--- src/rtl/wb_arb_pkg.sv ---
// Shared types and width helpers for the Wishbone round-robin arbiter.
package wb_arb_pkg;

  // Arbiter top-level state.
  typedef enum logic [1:0] {
    IDLE  = 2'd0,
    BUSY  = 2'd1,
    DRAIN = 2'd2
  } arb_state_e;

  // Width of an owner/last index for n masters (at least one bit).
  function automatic int owner_w(input int n);
    return (n > 1) ? $clog2(n) : 1;
  endfunction

  // Width of the outstanding-transfer counter; must hold max_outst itself.
  function automatic int outst_w(input int max_outst);
    return (max_outst > 1) ? $clog2(max_outst + 1) : 1;
  endfunction

  // Width of the watchdog counter; must hold timeout itself.
  function automatic int wdog_w(input int timeout);
    return (timeout > 1) ? $clog2(timeout + 1) : 1;
  endfunction

endpackage

--- src/rtl/wb_rr_arbiter_rr_pick.sv ---
// Rotating priority encoder: picks the first requester after 'last'.
// Kept standalone so the interrupt mux can reuse it.
module rr_pick #(
  parameter int N  = 3,
  parameter int OW = 2
) (
  input  logic [N-1:0]  req_i,
  input  logic [OW-1:0] last_i,
  output logic [OW-1:0] gnt_idx_o,
  output logic          gnt_valid_o
);

  // Scan from the lowest priority (last itself) to the highest (last+1) so the
  // final write wins and no priority chain has to be built explicitly.
  always_comb begin
    gnt_idx_o   = '0;
    gnt_valid_o = 1'b0;
    for (int i = N; i >= 1; i--) begin
      if (req_i[(int'(last_i) + i) % N]) begin
        gnt_idx_o   = OW'((int'(last_i) + i) % N);
        gnt_valid_o = 1'b1;
      end
    end
  end

endmodule

--- src/rtl/wb_rr_arbiter.sv ---
// Round-robin arbiter sharing one pipelined Wishbone B4 slave between N
// masters. The grant is held for the owner's whole cyc; a watchdog
// error-completes transfers a hung slave never answers.
//
//   state | meaning
//   IDLE  | no owner, slave idle, waiting for any m_cyc
//   BUSY  | owner routed to the slave, counting outstanding transfers
//   DRAIN | watchdog fired, slave aborted, erroring out outstanding transfers
module wb_rr_arbiter
  import wb_arb_pkg::*;
#(
  parameter int N         = 3,
  parameter int AW        = 32,
  parameter int DW        = 32,
  parameter int TIMEOUT   = 255,
  parameter int MAX_OUTST = 4
) (
  input  logic              clk,
  input  logic              rst_n,
  input  logic [N-1:0]      m_cyc,
  input  logic [N-1:0]      m_stb,
  input  logic [N-1:0]      m_we,
  input  logic [N*DW/8-1:0] m_sel,
  input  logic [N*AW-1:0]   m_adr,
  input  logic [N*DW-1:0]   m_dat_w,
  output logic [N*DW-1:0]   m_dat_r,
  output logic [N-1:0]      m_ack,
  output logic [N-1:0]      m_err,
  output logic [N-1:0]      m_stall,
  output logic              s_cyc,
  output logic              s_stb,
  output logic              s_we,
  output logic [DW/8-1:0]   s_sel,
  output logic [AW-1:0]     s_adr,
  output logic [DW-1:0]     s_dat_w,
  input  logic [DW-1:0]     s_dat_r,
  input  logic              s_ack,
  input  logic              s_err,
  input  logic              s_stall,
  output logic              timeout_o
);

  localparam int SW = DW / 8;
  localparam int OW = owner_w(N);
  localparam int CW = outst_w(MAX_OUTST);
  localparam int WW = wdog_w(TIMEOUT);

  localparam logic [OW-1:0] LAST_RST  = OW'(N - 1);
  localparam logic [CW-1:0] OUTST_MAX = CW'(MAX_OUTST);
  localparam logic [WW-1:0] WDOG_LAST = WW'(TIMEOUT - 1);

  arb_state_e    state_q, state_d;
  logic [OW-1:0] owner_q, owner_d;
  logic [OW-1:0] last_q,  last_d;
  logic [CW-1:0] outst_q, outst_d;
  logic [WW-1:0] wdog_q,  wdog_d;

  logic [OW-1:0] pick_idx;
  logic          pick_valid;

  logic own_cyc;
  logic own_stb;
  logic full;
  logic has_outst;
  logic accept;
  logic complete;
  logic wdog_fire;

  rr_pick #(
    .N  (N),
    .OW (OW)
  ) u_pick (
    .req_i       (m_cyc),
    .last_i      (last_q),
    .gnt_idx_o   (pick_idx),
    .gnt_valid_o (pick_valid)
  );

  // Owner-side handshake terms; only meaningful while BUSY.
  always_comb begin
    own_cyc   = m_cyc[owner_q];
    own_stb   = m_stb[owner_q];
    full      = (outst_q == OUTST_MAX);
    has_outst = (outst_q != '0);
    accept    = (state_q == BUSY) && own_cyc && own_stb && !full && !s_stall;
    // A completion with nothing outstanding is a stray and is dropped.
    complete  = (state_q == BUSY) && own_cyc && (s_ack || s_err) && has_outst;
  end

  // Watchdog trip: outstanding work, no slave progress, budget exhausted.
  always_comb begin
    wdog_fire = (state_q == BUSY) && own_cyc && has_outst && !accept &&
                !complete && (wdog_q == WDOG_LAST);
  end

  // Slave-side and master-side routing from the registered owner.
  always_comb begin
    s_cyc     = 1'b0;
    s_stb     = 1'b0;
    s_we      = 1'b0;
    s_sel     = '0;
    s_adr     = '0;
    s_dat_w   = '0;
    m_ack     = '0;
    m_err     = '0;
    m_stall   = '1;
    m_dat_r   = {N{s_dat_r}};
    timeout_o = wdog_fire;
    case (state_q)
      BUSY: begin
        s_cyc   = own_cyc;
        // Hold the strobe back from the slave when the pipe is full; the
        // master sees stall, so the slave must not see a request either.
        s_stb   = own_cyc && own_stb && !full;
        s_we    = m_we[owner_q];
        s_sel   = m_sel[owner_q*SW +: SW];
        s_adr   = m_adr[owner_q*AW +: AW];
        s_dat_w = m_dat_w[owner_q*DW +: DW];
        m_stall[owner_q] = s_stall || full;
        m_ack[owner_q]   = s_ack && has_outst;
        m_err[owner_q]   = s_err && has_outst;
      end
      DRAIN: begin
        m_err[owner_q] = has_outst;
      end
      default: ;
    endcase
  end

  // Next-state, grant and counter update.
  always_comb begin
    state_d = state_q;
    owner_d = owner_q;
    last_d  = last_q;
    outst_d = outst_q;
    wdog_d  = wdog_q;
    case (state_q)
      IDLE: begin
        outst_d = '0;
        wdog_d  = '0;
        if (pick_valid) begin
          state_d = BUSY;
          owner_d = pick_idx;
        end
      end
      BUSY: begin
        if (!own_cyc) begin
          // Master abort: whatever is still in flight is forgotten.
          state_d = IDLE;
          last_d  = owner_q;
          outst_d = '0;
          wdog_d  = '0;
        end else begin
          if (accept && !complete) begin
            outst_d = outst_q + CW'(1);
          end else if (complete && !accept) begin
            outst_d = outst_q - CW'(1);
          end
          // Any slave progress restarts the watchdog window.
          if (!has_outst || accept || complete) begin
            wdog_d = '0;
          end else if (wdog_fire) begin
            wdog_d  = '0;
            state_d = DRAIN;
          end else begin
            wdog_d = wdog_q + WW'(1);
          end
        end
      end
      DRAIN: begin
        wdog_d = '0;
        if (outst_q <= CW'(1)) begin
          state_d = IDLE;
          last_d  = owner_q;
          outst_d = '0;
        end else begin
          outst_d = outst_q - CW'(1);
        end
      end
      default: begin
        state_d = IDLE;
      end
    endcase
  end

  // State register; reset drops s_cyc immediately through the routing logic.
  always_ff @(posedge clk or negedge rst_n) begin
    if (!rst_n) begin
      state_q <= IDLE;
      owner_q <= '0;
      last_q  <= LAST_RST;
      outst_q <= '0;
      wdog_q  <= '0;
    end else begin
      state_q <= state_d;
      owner_q <= owner_d;
      last_q  <= last_d;
      outst_q <= outst_d;
      wdog_q  <= wdog_d;
    end
  end

endmodule

--- config.mk ---
export PLATFORM = ihp-sg13g2
export DESIGN_NAME = wb_rr_arbiter
export DESIGN_NICKNAME = d
export VERILOG_FILES = /design/src/rtl/wb_arb_pkg.sv /design/src/rtl/wb_rr_arbiter_rr_pick.sv /design/src/rtl/wb_rr_arbiter.sv
export SDC_FILE = /design/constraint.sdc
export NUM_CORES = 1
export LEC_CHECK = 0
export BUFFER_PORTS_ARGS = -buffer_cell sg13g2_buf_2
export CAP_MARGIN = 20
export CORE_AREA = 18 18 139 142
export CTS_CLUSTER_DIAMETER = 200
export DETAILED_ROUTE_END_ITERATION = 6
export DIE_AREA = 0 0 157 160
export HOLD_SLACK_MARGIN = 0.12
export PLACE_DENSITY = 0.88
export SLEW_MARGIN = 15
export SYNTH_ARGS = -nofsm -noshare
export SYNTH_HDL_FRONTEND = slang
export SYNTH_SLANG_ARGS = --single-unit
export TNS_END_PERCENT = 10
--- constraint.sdc ---
create_clock -name clk -period 2 [get_ports clk]
set_input_delay 0.1 -clock clk [delete_from_list [all_inputs] [get_ports clk]]
set_output_delay 0.1 -clock clk [all_outputs]
set_load 0.02 [all_outputs]
==> impl_metrics.tcl, run 1 <==
set metrics [dict create \
    initial_core_util 0.392 \
    drc 0 \
    firstDrtPassIters 4 \
    track_usage 0.107 \
    skew_ps 6.29 \
    grt_pass1_wl_um 30700 \
    cts_buffer_depth 2 \
    finalCritPeriodShare 0.830 \
    p_leak_nw 469 \
    ys_ff_latch 17 \
    fillers 854 \
    avgSynthCellArea_sq_um 11.6 \
    power.internal_mw 1.97 \
    vias_per_cell 5.77 \
    tightestPinTransition_ps 336 \
    placedCellCount 712 \
    drt-metal2-wl_um 10200 \
    grt_max_degree 9 \
    vias 4168 \
    synth.distinct_cells 33 \
    antenna_cells 0 \
    synth_nets 744 \
    antenna_found_initial 0 \
    drv_cap 0 \
    hpwl_um 19300 \
    fp.dieH_um 160 \
    post-route-min-period_ps 1660 \
    wl_metal4_um 517 \
    clkSinkCount 17 \
    reg2reg_from "owner_q[0]" \
    crit_arrival_ps 1560 \
    gr-total-overflow 0 \
    grt_pass1_vias 4206 \
    wl_per_cell_um 30.1 \
    finalMaxSlewViolations 0 \
    start_kind "flip-flop" \
    min_path_type "in -> reg" \
    fin_tns_setup_ps 0 \
    path_clk_slew_ps 40 \
    cts_setup_buffers 0 \
    drive_above_1_share 0.450 \
    drv_fanout 0 \
    netlist_instances 494 \
    final_nets 971 \
    finalSetupViolations 0 \
    p_sw_mw 1.82 \
    rows 32 \
    pwr-share-clk 0.049 \
    swShare 0.480 \
    io_buffers 298 \
    fp.dieW_um 157 \
    ir_drop_uv 3920 \
    post_dp_cell_area_sq_mm 0.00782 \
    totalWireLength_um 21700 \
    p_per_area_mw_per_mm2 477 \
    yosysWarnings 1 \
    stdcell_count 722 \
    power_frac_seq 0.158 \
    critPathKind "reg -> out" \
    status "finished clean" \
    cp_max_fo 8 \
    p_comb_frac 0.794 \
    well_tap_count 0 \
    globalplace.congestion 0.608 \
    slew_headroom 0.866 \
    clk_latency_ps 190 \
    htreeDepth 2 \
    ys_seq_area_frac 0.146 \
    fmax_mhz 602 \
    io_pins 427 \
    min-delay-start "m_cyc[1]" \
    syn_area_sq_mm 0.00571 \
    cts_tree "done" \
    die_area_sq_mm 0.0251 \
    syn2layout_area_growth_pct 39.2 \
    fin_area_sq_mm 0.00795 \
    clockRootBuffer "buf_4" \
    p_total_mw 3.79 \
    drt_first_iter_violations 184 \
    worstPathRequired_ps 1900 \
    core-area_sq_mm 0.0146 \
    rsz0062_at_grt "false" \
    end_kind "output pin" \
    cp-startpoint "owner_q[0]" \
    cts_buffers 5 \
    finalHoldViolations 0 \
    wl_metal3_um 11000 \
    final_antenna_net_count 0 \
]
## layer usage
layer,vias up,global-route usage,part of all wire
Metal1,2091,-,-
Metal3,121,0.190,0.51
Metal5,-,0,0.00060
Metal4,2,0.00160,0.024
Metal2,1954,0.241,0.47
## final cells by class
cell class	count	area [sq um]	share of cell area
flip-flops and latches	17	833	0.105
clock buffers	5	72.6	0.00913
inverters	9	50.8	0.00639
multi-input cells	329	3740	0.471
repair buffers	359	3230	0.407
clock inverters	3	16.3	0.00206
## cells by family after synthesis
group           share of synthesized area
simple gates                        0.211
buf+inv                             0.199
compound gates                      0.179
mux                                 0.245
flops                               0.146
xor+xnor                           0.0204
## power groups by stage
| stage | combinational, mW | clock, mW | sequential [mW] |
|---|---|---|---|
| floorplan | 2.05 | 0 | 0.572 |
| global placement | 2.94 | 0 | 0.601 |
| detailed placement | 2.97 | 0 | 0.603 |
| CTS | 2.98 | 0.186 | 0.598 |
| global route | 3.21 | 0.201 | 0.606 |
| finish | 3.01 | 0.184 | 0.598 |
## repair_timing
action	in CTS	in global routing
resized for setup	0	0
endpoints found under the hold margin	4	0
hold buffers	2	0
## flip-flops by register name, summed over array words and instances, names as in the netlist
signal   cells
state_q      2
wdog_q       8
outst_q      3
owner_q      2
last_q       2
## worst max-delay path, cell delays in order, from the launching register on
cell and delay [ps]:
dfrbpq_1 230, buf_2 170, buf_2 170, buf_2 170
buf_1 200, mux2_1 200, a22oi_1 90, nor2_1 50
buf_2 110
## synth_stat cells, drive strengths merged
master | number | share of area
nor2 | 90 | 0.12
and2 | 3 | 0.0048
dfrbpq | 17 | 0.15
o21ai | 7 | 0.011
nand3b | 2 | 0.0045
a22oi | 73 | 0.14
nand4 | 4 | 0.0076
nand2b | 3 | 0.0048
or2 | 3 | 0.0048
xnor2 | 4 | 0.010
buf | 139 | 0.19
nand2 | 16 | 0.021
nor3 | 10 | 0.018
nor4 | 2 | 0.0038
inv | 9 | 0.0089
mux2 | 77 | 0.25
nor2b | 6 | 0.010
xor2 | 4 | 0.010
nand3 | 8 | 0.013
a221oi | 1 | 0.0025
and3 | 1 | 0.0022
a21oi | 12 | 0.020
a21o | 3 | 0.0067
## path summary, 6_finish.rpt
| path | end | slack [ps] | cells past startpoint |
|---|---|---|---|
| setup / recovery | s_sel[2] | 340 | 8 |
| min in group asynchronous | state_q[1] | 490 | 2 |
| max in group asynchronous | last_q[1] | 1230 | 3 |
| hold reg to reg | wdog_q[5] | 340 | 2 |
| hold / removal | owner_q[0] | 120 | 3 |
| setup reg to reg | outst_q[2] | 490 | 9 |
## placed cells by master, fill, tap and decap left out, types with 2 or more instances in the layout
cell type / count
xnor2_1: 4
xor2_1: 4
buf_8: 3
dfrbpq_1: 17
nand3b_1: 2
nor2b_1: 5
a21oi_1: 11
or2_1: 3
nor2_2: 2
buf_4: 5
a21o_1: 3
nand3_1: 8
nor3_1: 8
inv_1: 11
mux2_1: 76
buf_1: 46
a22oi_1: 73
and2_1: 3
nor3_2: 2
dlygate4sd3_1: 2
o21ai_1: 7
nor2_1: 88
nand2b_1: 3
buf_2: 308
nor4_1: 2
nand2_1: 15
nand4_1: 4
## stage by stage
stage	setup slack [ps]	util	hold WS [ps]
2_1_floorplan	783	-	197
3_3_place_gp	568	0.537	200
3_5_place_dp	505	0.537	200
4_1_cts	330	0.545	121
5_1_grt	207	0.545	136
6_report	339	0.545	124
(Power assumes the default switching activity.)
==> run 2, diff against run 1 <==
--- a/config.mk
+++ b/config.mk
@@ -7,12 +7,12 @@
 export LEC_CHECK = 0
 export BUFFER_PORTS_ARGS = -buffer_cell sg13g2_buf_2
 export CAP_MARGIN = 20
-export CORE_AREA = 18 18 139 142
+export CORE_AREA = 18 18 144 147
 export CTS_CLUSTER_DIAMETER = 200
 export DETAILED_ROUTE_END_ITERATION = 6
-export DIE_AREA = 0 0 157 160
+export DIE_AREA = 0 0 162 165
 export HOLD_SLACK_MARGIN = 0.12
-export PLACE_DENSITY = 0.88
+export PLACE_DENSITY = 0.82
 export SLEW_MARGIN = 15
 export SYNTH_ARGS = -nofsm -noshare
 export SYNTH_HDL_FRONTEND = slang
==> constraint.sdc (replaced) <==
create_clock -name clk -period 1.75 [get_ports clk]
set_input_delay 0.0875 -clock clk [delete_from_list [all_inputs] [get_ports clk]]
set_output_delay 0.0875 -clock clk [all_outputs]
set_load 0.02 [all_outputs]
==> impl_metrics.tcl, run 2 (synthesized netlist as in run 1, its figures left out) <==
set metrics [dict create \
    globalplace.congestion 0.618 \
    cp_max_fo 8 \
    post_dp_cell_area_sq_mm 0.00773 \
    fin_tns_setup_ps 0 \
    initial_core_util 0.364 \
    metal4_usage 0.00121 \
    drt-metal2-wl_um 11300 \
    hold_ws_ps 137 \
    cts_buffer_depth 2 \
    fp.dieH_um 165 \
    use_metal2 0.257 \
    crit_arrival_ps 1510 \
    worstPathRequired_ps 1660 \
    post-place-ws_ps 302 \
    grt_pass1_vias 4199 \
    rsz0062_at_grt "false" \
    wl_per_cell_um 33.1 \
    utilization 0.501 \
    top_regs "wdog_q (8), outst_q (3)" \
    track_usage 0.112 \
    syn2layout_area_growth_pct 37.8 \
    drv_cap 0 \
    path_clk_slew_ps 40 \
    cts_buffers 5 \
    core-area_sq_mm 0.0157 \
    fin_ws_ps 156 \
    min_path_type "in -> async" \
    hpwl_um 21100 \
    critPathKind "reg -> out" \
    final_antenna_net_count 0 \
    fin_area_sq_mm 0.00787 \
    rows 33 \
    finalMaxSlewViolations 0 \
    status "finished clean" \
    wl_metal4_um 463 \
    drv_fanout 0 \
    vias 4184 \
    p_total_mw 4.30 \
    grt_max_degree 9 \
    slew_headroom 0.864 \
    finalHoldViolations 0 \
    clk_latency_ps 190 \
    vias_per_cell 5.83 \
    top_usage_layer "Metal2" \
    clockRootBuffer "buf_4" \
    drt_first_iter_violations 222 \
    start_kind "flip-flop" \
    layout_commonest_cell "buf_2" \
    p_leak_nw 536 \
    largest_reg_flops 8 \
    final_nets 967 \
    fp.dieW_um 162 \
    placedCellCount 708 \
    die_area_sq_mm 0.0267 \
    gr-total-overflow 0 \
    r2r_cells 6 \
    well_tap_count 0 \
    end_kind "output pin" \
    post-route-min-period_ps 1590 \
    tightestPinTransition_ps 341 \
    regMostFlops "wdog_q" \
    ir_drop_uv 7040 \
    finalSetupViolations 0 \
    drive_above_1_share 0.447 \
    firstDrtPassIters 4 \
    antenna_cells 0 \
    grt_pass1_wl_um 32800 \
    wl_metal3_um 11900 \
    drc 0 \
    fmax_mhz 627 \
    p_per_area_mw_per_mm2 547 \
    io_buffers 298 \
    layout_common_cells "buf_2 (307), nor2_1 (88), mux2_1 (76)" \
    totalWireLength_um 23700 \
    antenna_found_initial 0 \
    finalCritPeriodShare 0.911 \
    stdcell_count 718 \
    skew_ps 6.67 \
    io_pins 427 \
    cts_tree "done" \
    clkSinkCount 17 \
    htreeDepth 2 \
    metal3_usage 0.196 \
]
run 2: final timing paths:
path                        startpoint     endpoint  slack, ps
max in group asynchronous        rst_n   owner_q[1]       1350
setup / recovery            owner_q[1]  s_dat_w[12]        160
min in group clk           s_dat_r[10]  m_dat_r[42]        180
hold reg to reg              wdog_q[4]    wdog_q[4]        340
hold / removal                   rst_n    wdog_q[7]        140
setup reg to reg            owner_q[0]   outst_q[0]        350
run 2: repair_timing:
| action | CTS | global route |
|---|---|---|
| hold endpoints to repair | 2 | 0 |
| setup buffers | 0 | 0 |
| hold buffers | 2 | 0 |
| resized for setup | 0 | 5 |
| endpoints found under the setup margin | 0 | 22 |
run 2: area by class of cell:
type	instances	area [sq um]
clock buffer	5	72.6
clock inverter	3	16.3
fill	980	7820
inverter	9	50.8
multi-input combinational	329	3740
sequential	17	833
timing repair buffer	355	3150
run 2: critical path, cell delays in order (launching register included):
cell and delay, ps:
dfrbpq_1 230, inv_1 150, buf_2 150, buf_1 150, buf_1 190, buf_2 180
a22oi_1 80, nor2_1 70, buf_2 120
run 2: power breakdown:
part	switching [mW]	internal, mW
sequential	0.0508	0.633
combinational	1.95	1.46
clock	0.0957	0.110
total	2.10	2.20
run 2: per-layer routing:
metal	part of all wire	vias up
Metal5	0	-
Metal4	0.020	0
Metal3	0.50	107
Metal2	0.48	1996
Metal1	-	2081
==> run 3, diff against run 2 <==
==> constraint.sdc (replaced) <==
create_clock -name clk -period 1.7 [get_ports clk]
set_input_delay 0.085 -clock clk [delete_from_list [all_inputs] [get_ports clk]]
set_output_delay 0.085 -clock clk [all_outputs]
set_load 0.02 [all_outputs]
==> impl_metrics.tcl, run 3 (synthesized netlist as in run 1, its figures left out) <==
set metrics [dict create \
    finalSetupViolations 0 \
    start_kind "flip-flop" \
    initial_core_util 0.364 \
    r2r_slack_ps 310 \
    p_per_area_mw_per_mm2 563 \
    grt_pass1_wl_um 33100 \
    drc 0 \
    core-area_sq_mm 0.0157 \
    finalMaxSlewViolations 0 \
    power_frac_seq 0.158 \
    clockRootBuffer "buf_4" \
    layout_commonest_cell "buf_2" \
    p_comb_frac 0.794 \
    worstPathRequired_ps 1620 \
    crit_top_cell "buf_1" \
    crit_arrival_ps 1490 \
    critPathKind "reg -> out" \
    drive_above_1_share 0.442 \
    globalplace.congestion 0.606 \
    track_usage 0.112 \
    pwr-share-clk 0.048 \
    critPathCapture "s_dat_w[27]" \
    fp.dieH_um 165 \
    grt_pass1_vias 4257 \
    largest_reg_flops 8 \
    top_regs "wdog_q (8), outst_q (3)" \
    cp_max_fo 8 \
    layout_common_cells "buf_2 (305), nor2_1 (87), mux2_1 (76)" \
    regMostFlops "wdog_q" \
    cp-startpoint "owner_q[0]" \
    cts_tree "done" \
    rows 33 \
    cts_buffers 5 \
    p_total_mw 4.45 \
    reg2reg_from "owner_q[0]" \
    path_clk_slew_ps 40 \
    antenna_found_initial 0 \
    fmax_mhz 634 \
    finalCritPeriodShare 0.928 \
    final_antenna_net_count 0 \
    swShare 0.488 \
    hold_ws_ps 170 \
    p_leak_nw 536 \
    end_kind "output pin" \
    reg2reg_to "outst_q[0]" \
    io_buffers 298 \
    clkSinkCount 17 \
    syn2layout_area_growth_pct 38.7 \
    grt_max_degree 9 \
    p_sw_mw 2.17 \
    min_path_type "in -> out" \
    io_pins 427 \
    fin_tns_setup_ps 0 \
    critPathSlowestCell "dfrbpq_1" \
    vias_per_cell 5.87 \
    power.internal_mw 2.28 \
    slew_headroom 0.865 \
    finalHoldViolations 0 \
    rsz0062_at_grt "false" \
    fp.dieW_um 162 \
    htreeDepth 2 \
    drt_first_iter_violations 321 \
    firstDrtPassIters 4 \
    cp_cell_sequence "buf_1, buf_1, buf_1, mux2_1, a22oi_1, nor2_1, buf_2" \
    vias 4247 \
    well_tap_count 0 \
    cpPeakStageDelay_ps 250 \
    skew_ps 4.65 \
    final_nets 973 \
    r2r_cells 6 \
    drv_fanout 0 \
    wl_per_cell_um 32.6 \
    post-route-min-period_ps 1580 \
    drv_cap 0 \
    tightestPinTransition_ps 339 \
    ir_drop_uv 6880 \
    gr-total-overflow 0 \
    hpwl_um 21100 \
    status "finished clean" \
    clk_latency_ps 190 \
    totalWireLength_um 23600 \
    antenna_cells 0 \
    cts_buffer_depth 2 \
    die_area_sq_mm 0.0267 \
]
run 3: cell types whose count changed in the layout (fill, tap and decap cells not counted):
cell / before / now
buf_1: 46 / 53
nor2_1: 88 / 87
dlygate4sd3_1: 2 / 3
nor2_2: 2 / 3
buf_2: 307 / 305
run 3: power by group through the flow:
stage               sequential (mW)  combinational, mW  clock [mW]
floorplan                     0.673               2.41           0
global route                  0.716               3.81       0.234
finish                        0.706               3.53       0.214
detailed placement            0.712               3.48           0
CTS                           0.706               3.50       0.217
global placement              0.710               3.45           0
run 3: worst min path at each step:
stage                      from     endpoint  cells after the start
floorplan                 rst_n    last_q[0]                      0
global placement    s_dat_r[10]  m_dat_r[42]                      0
detailed placement  s_dat_r[10]  m_dat_r[42]                      0
CTS                 s_dat_r[10]  m_dat_r[42]                      0
global route         s_dat_r[6]   m_dat_r[6]                      0
finish              s_dat_r[10]  m_dat_r[42]                      0
run 3: metal layers:
layer / GRT usage / wire (um)
Metal5: 0 / 0
Metal4: 0.00121 / 634
Metal3: 0.197 / 12000
Metal2: 0.259 / 10900
run 3: worst max-delay path: cells and delay by family, from the launching register on:
kind | cells | cell delay, ps
AOI/OAI and AO/OA | 1 | 110
DFF | 1 | 250
muxes | 1 | 200
and+or+nand+nor | 1 | 50
buffers and inverters | 4 | 700
run 3: metrics by stage:
stage          instances  area, sq um  setup slack (ps)  utilization
4_1_cts              724         7910              40.6        0.504
5_1_grt              724         7920              14.1        0.505
3_3_place_gp         711         7760               360        0.494
3_5_place_dp         713         7770               254        0.495
2_1_floorplan        494         5710               483            -
6_report             724         7920               122        0.505
run 3: final cells by class:
class,instances,area (sq um)
clock buffer,5,72.6
clock inverter,3,16.3
sequential,17,833
inverter,9,50.8
fill,971,7770
multi-input combinational,329,3740
timing repair buffer,361,3200
run 3: timing repair:
action | in CTS | in global routing
resized for setup | 0 | 4
hold buffers | 3 | 0
endpoints found under the setup margin | 0 | 26
setup buffers | 0 | 0
hold endpoints to repair | 5 | 0
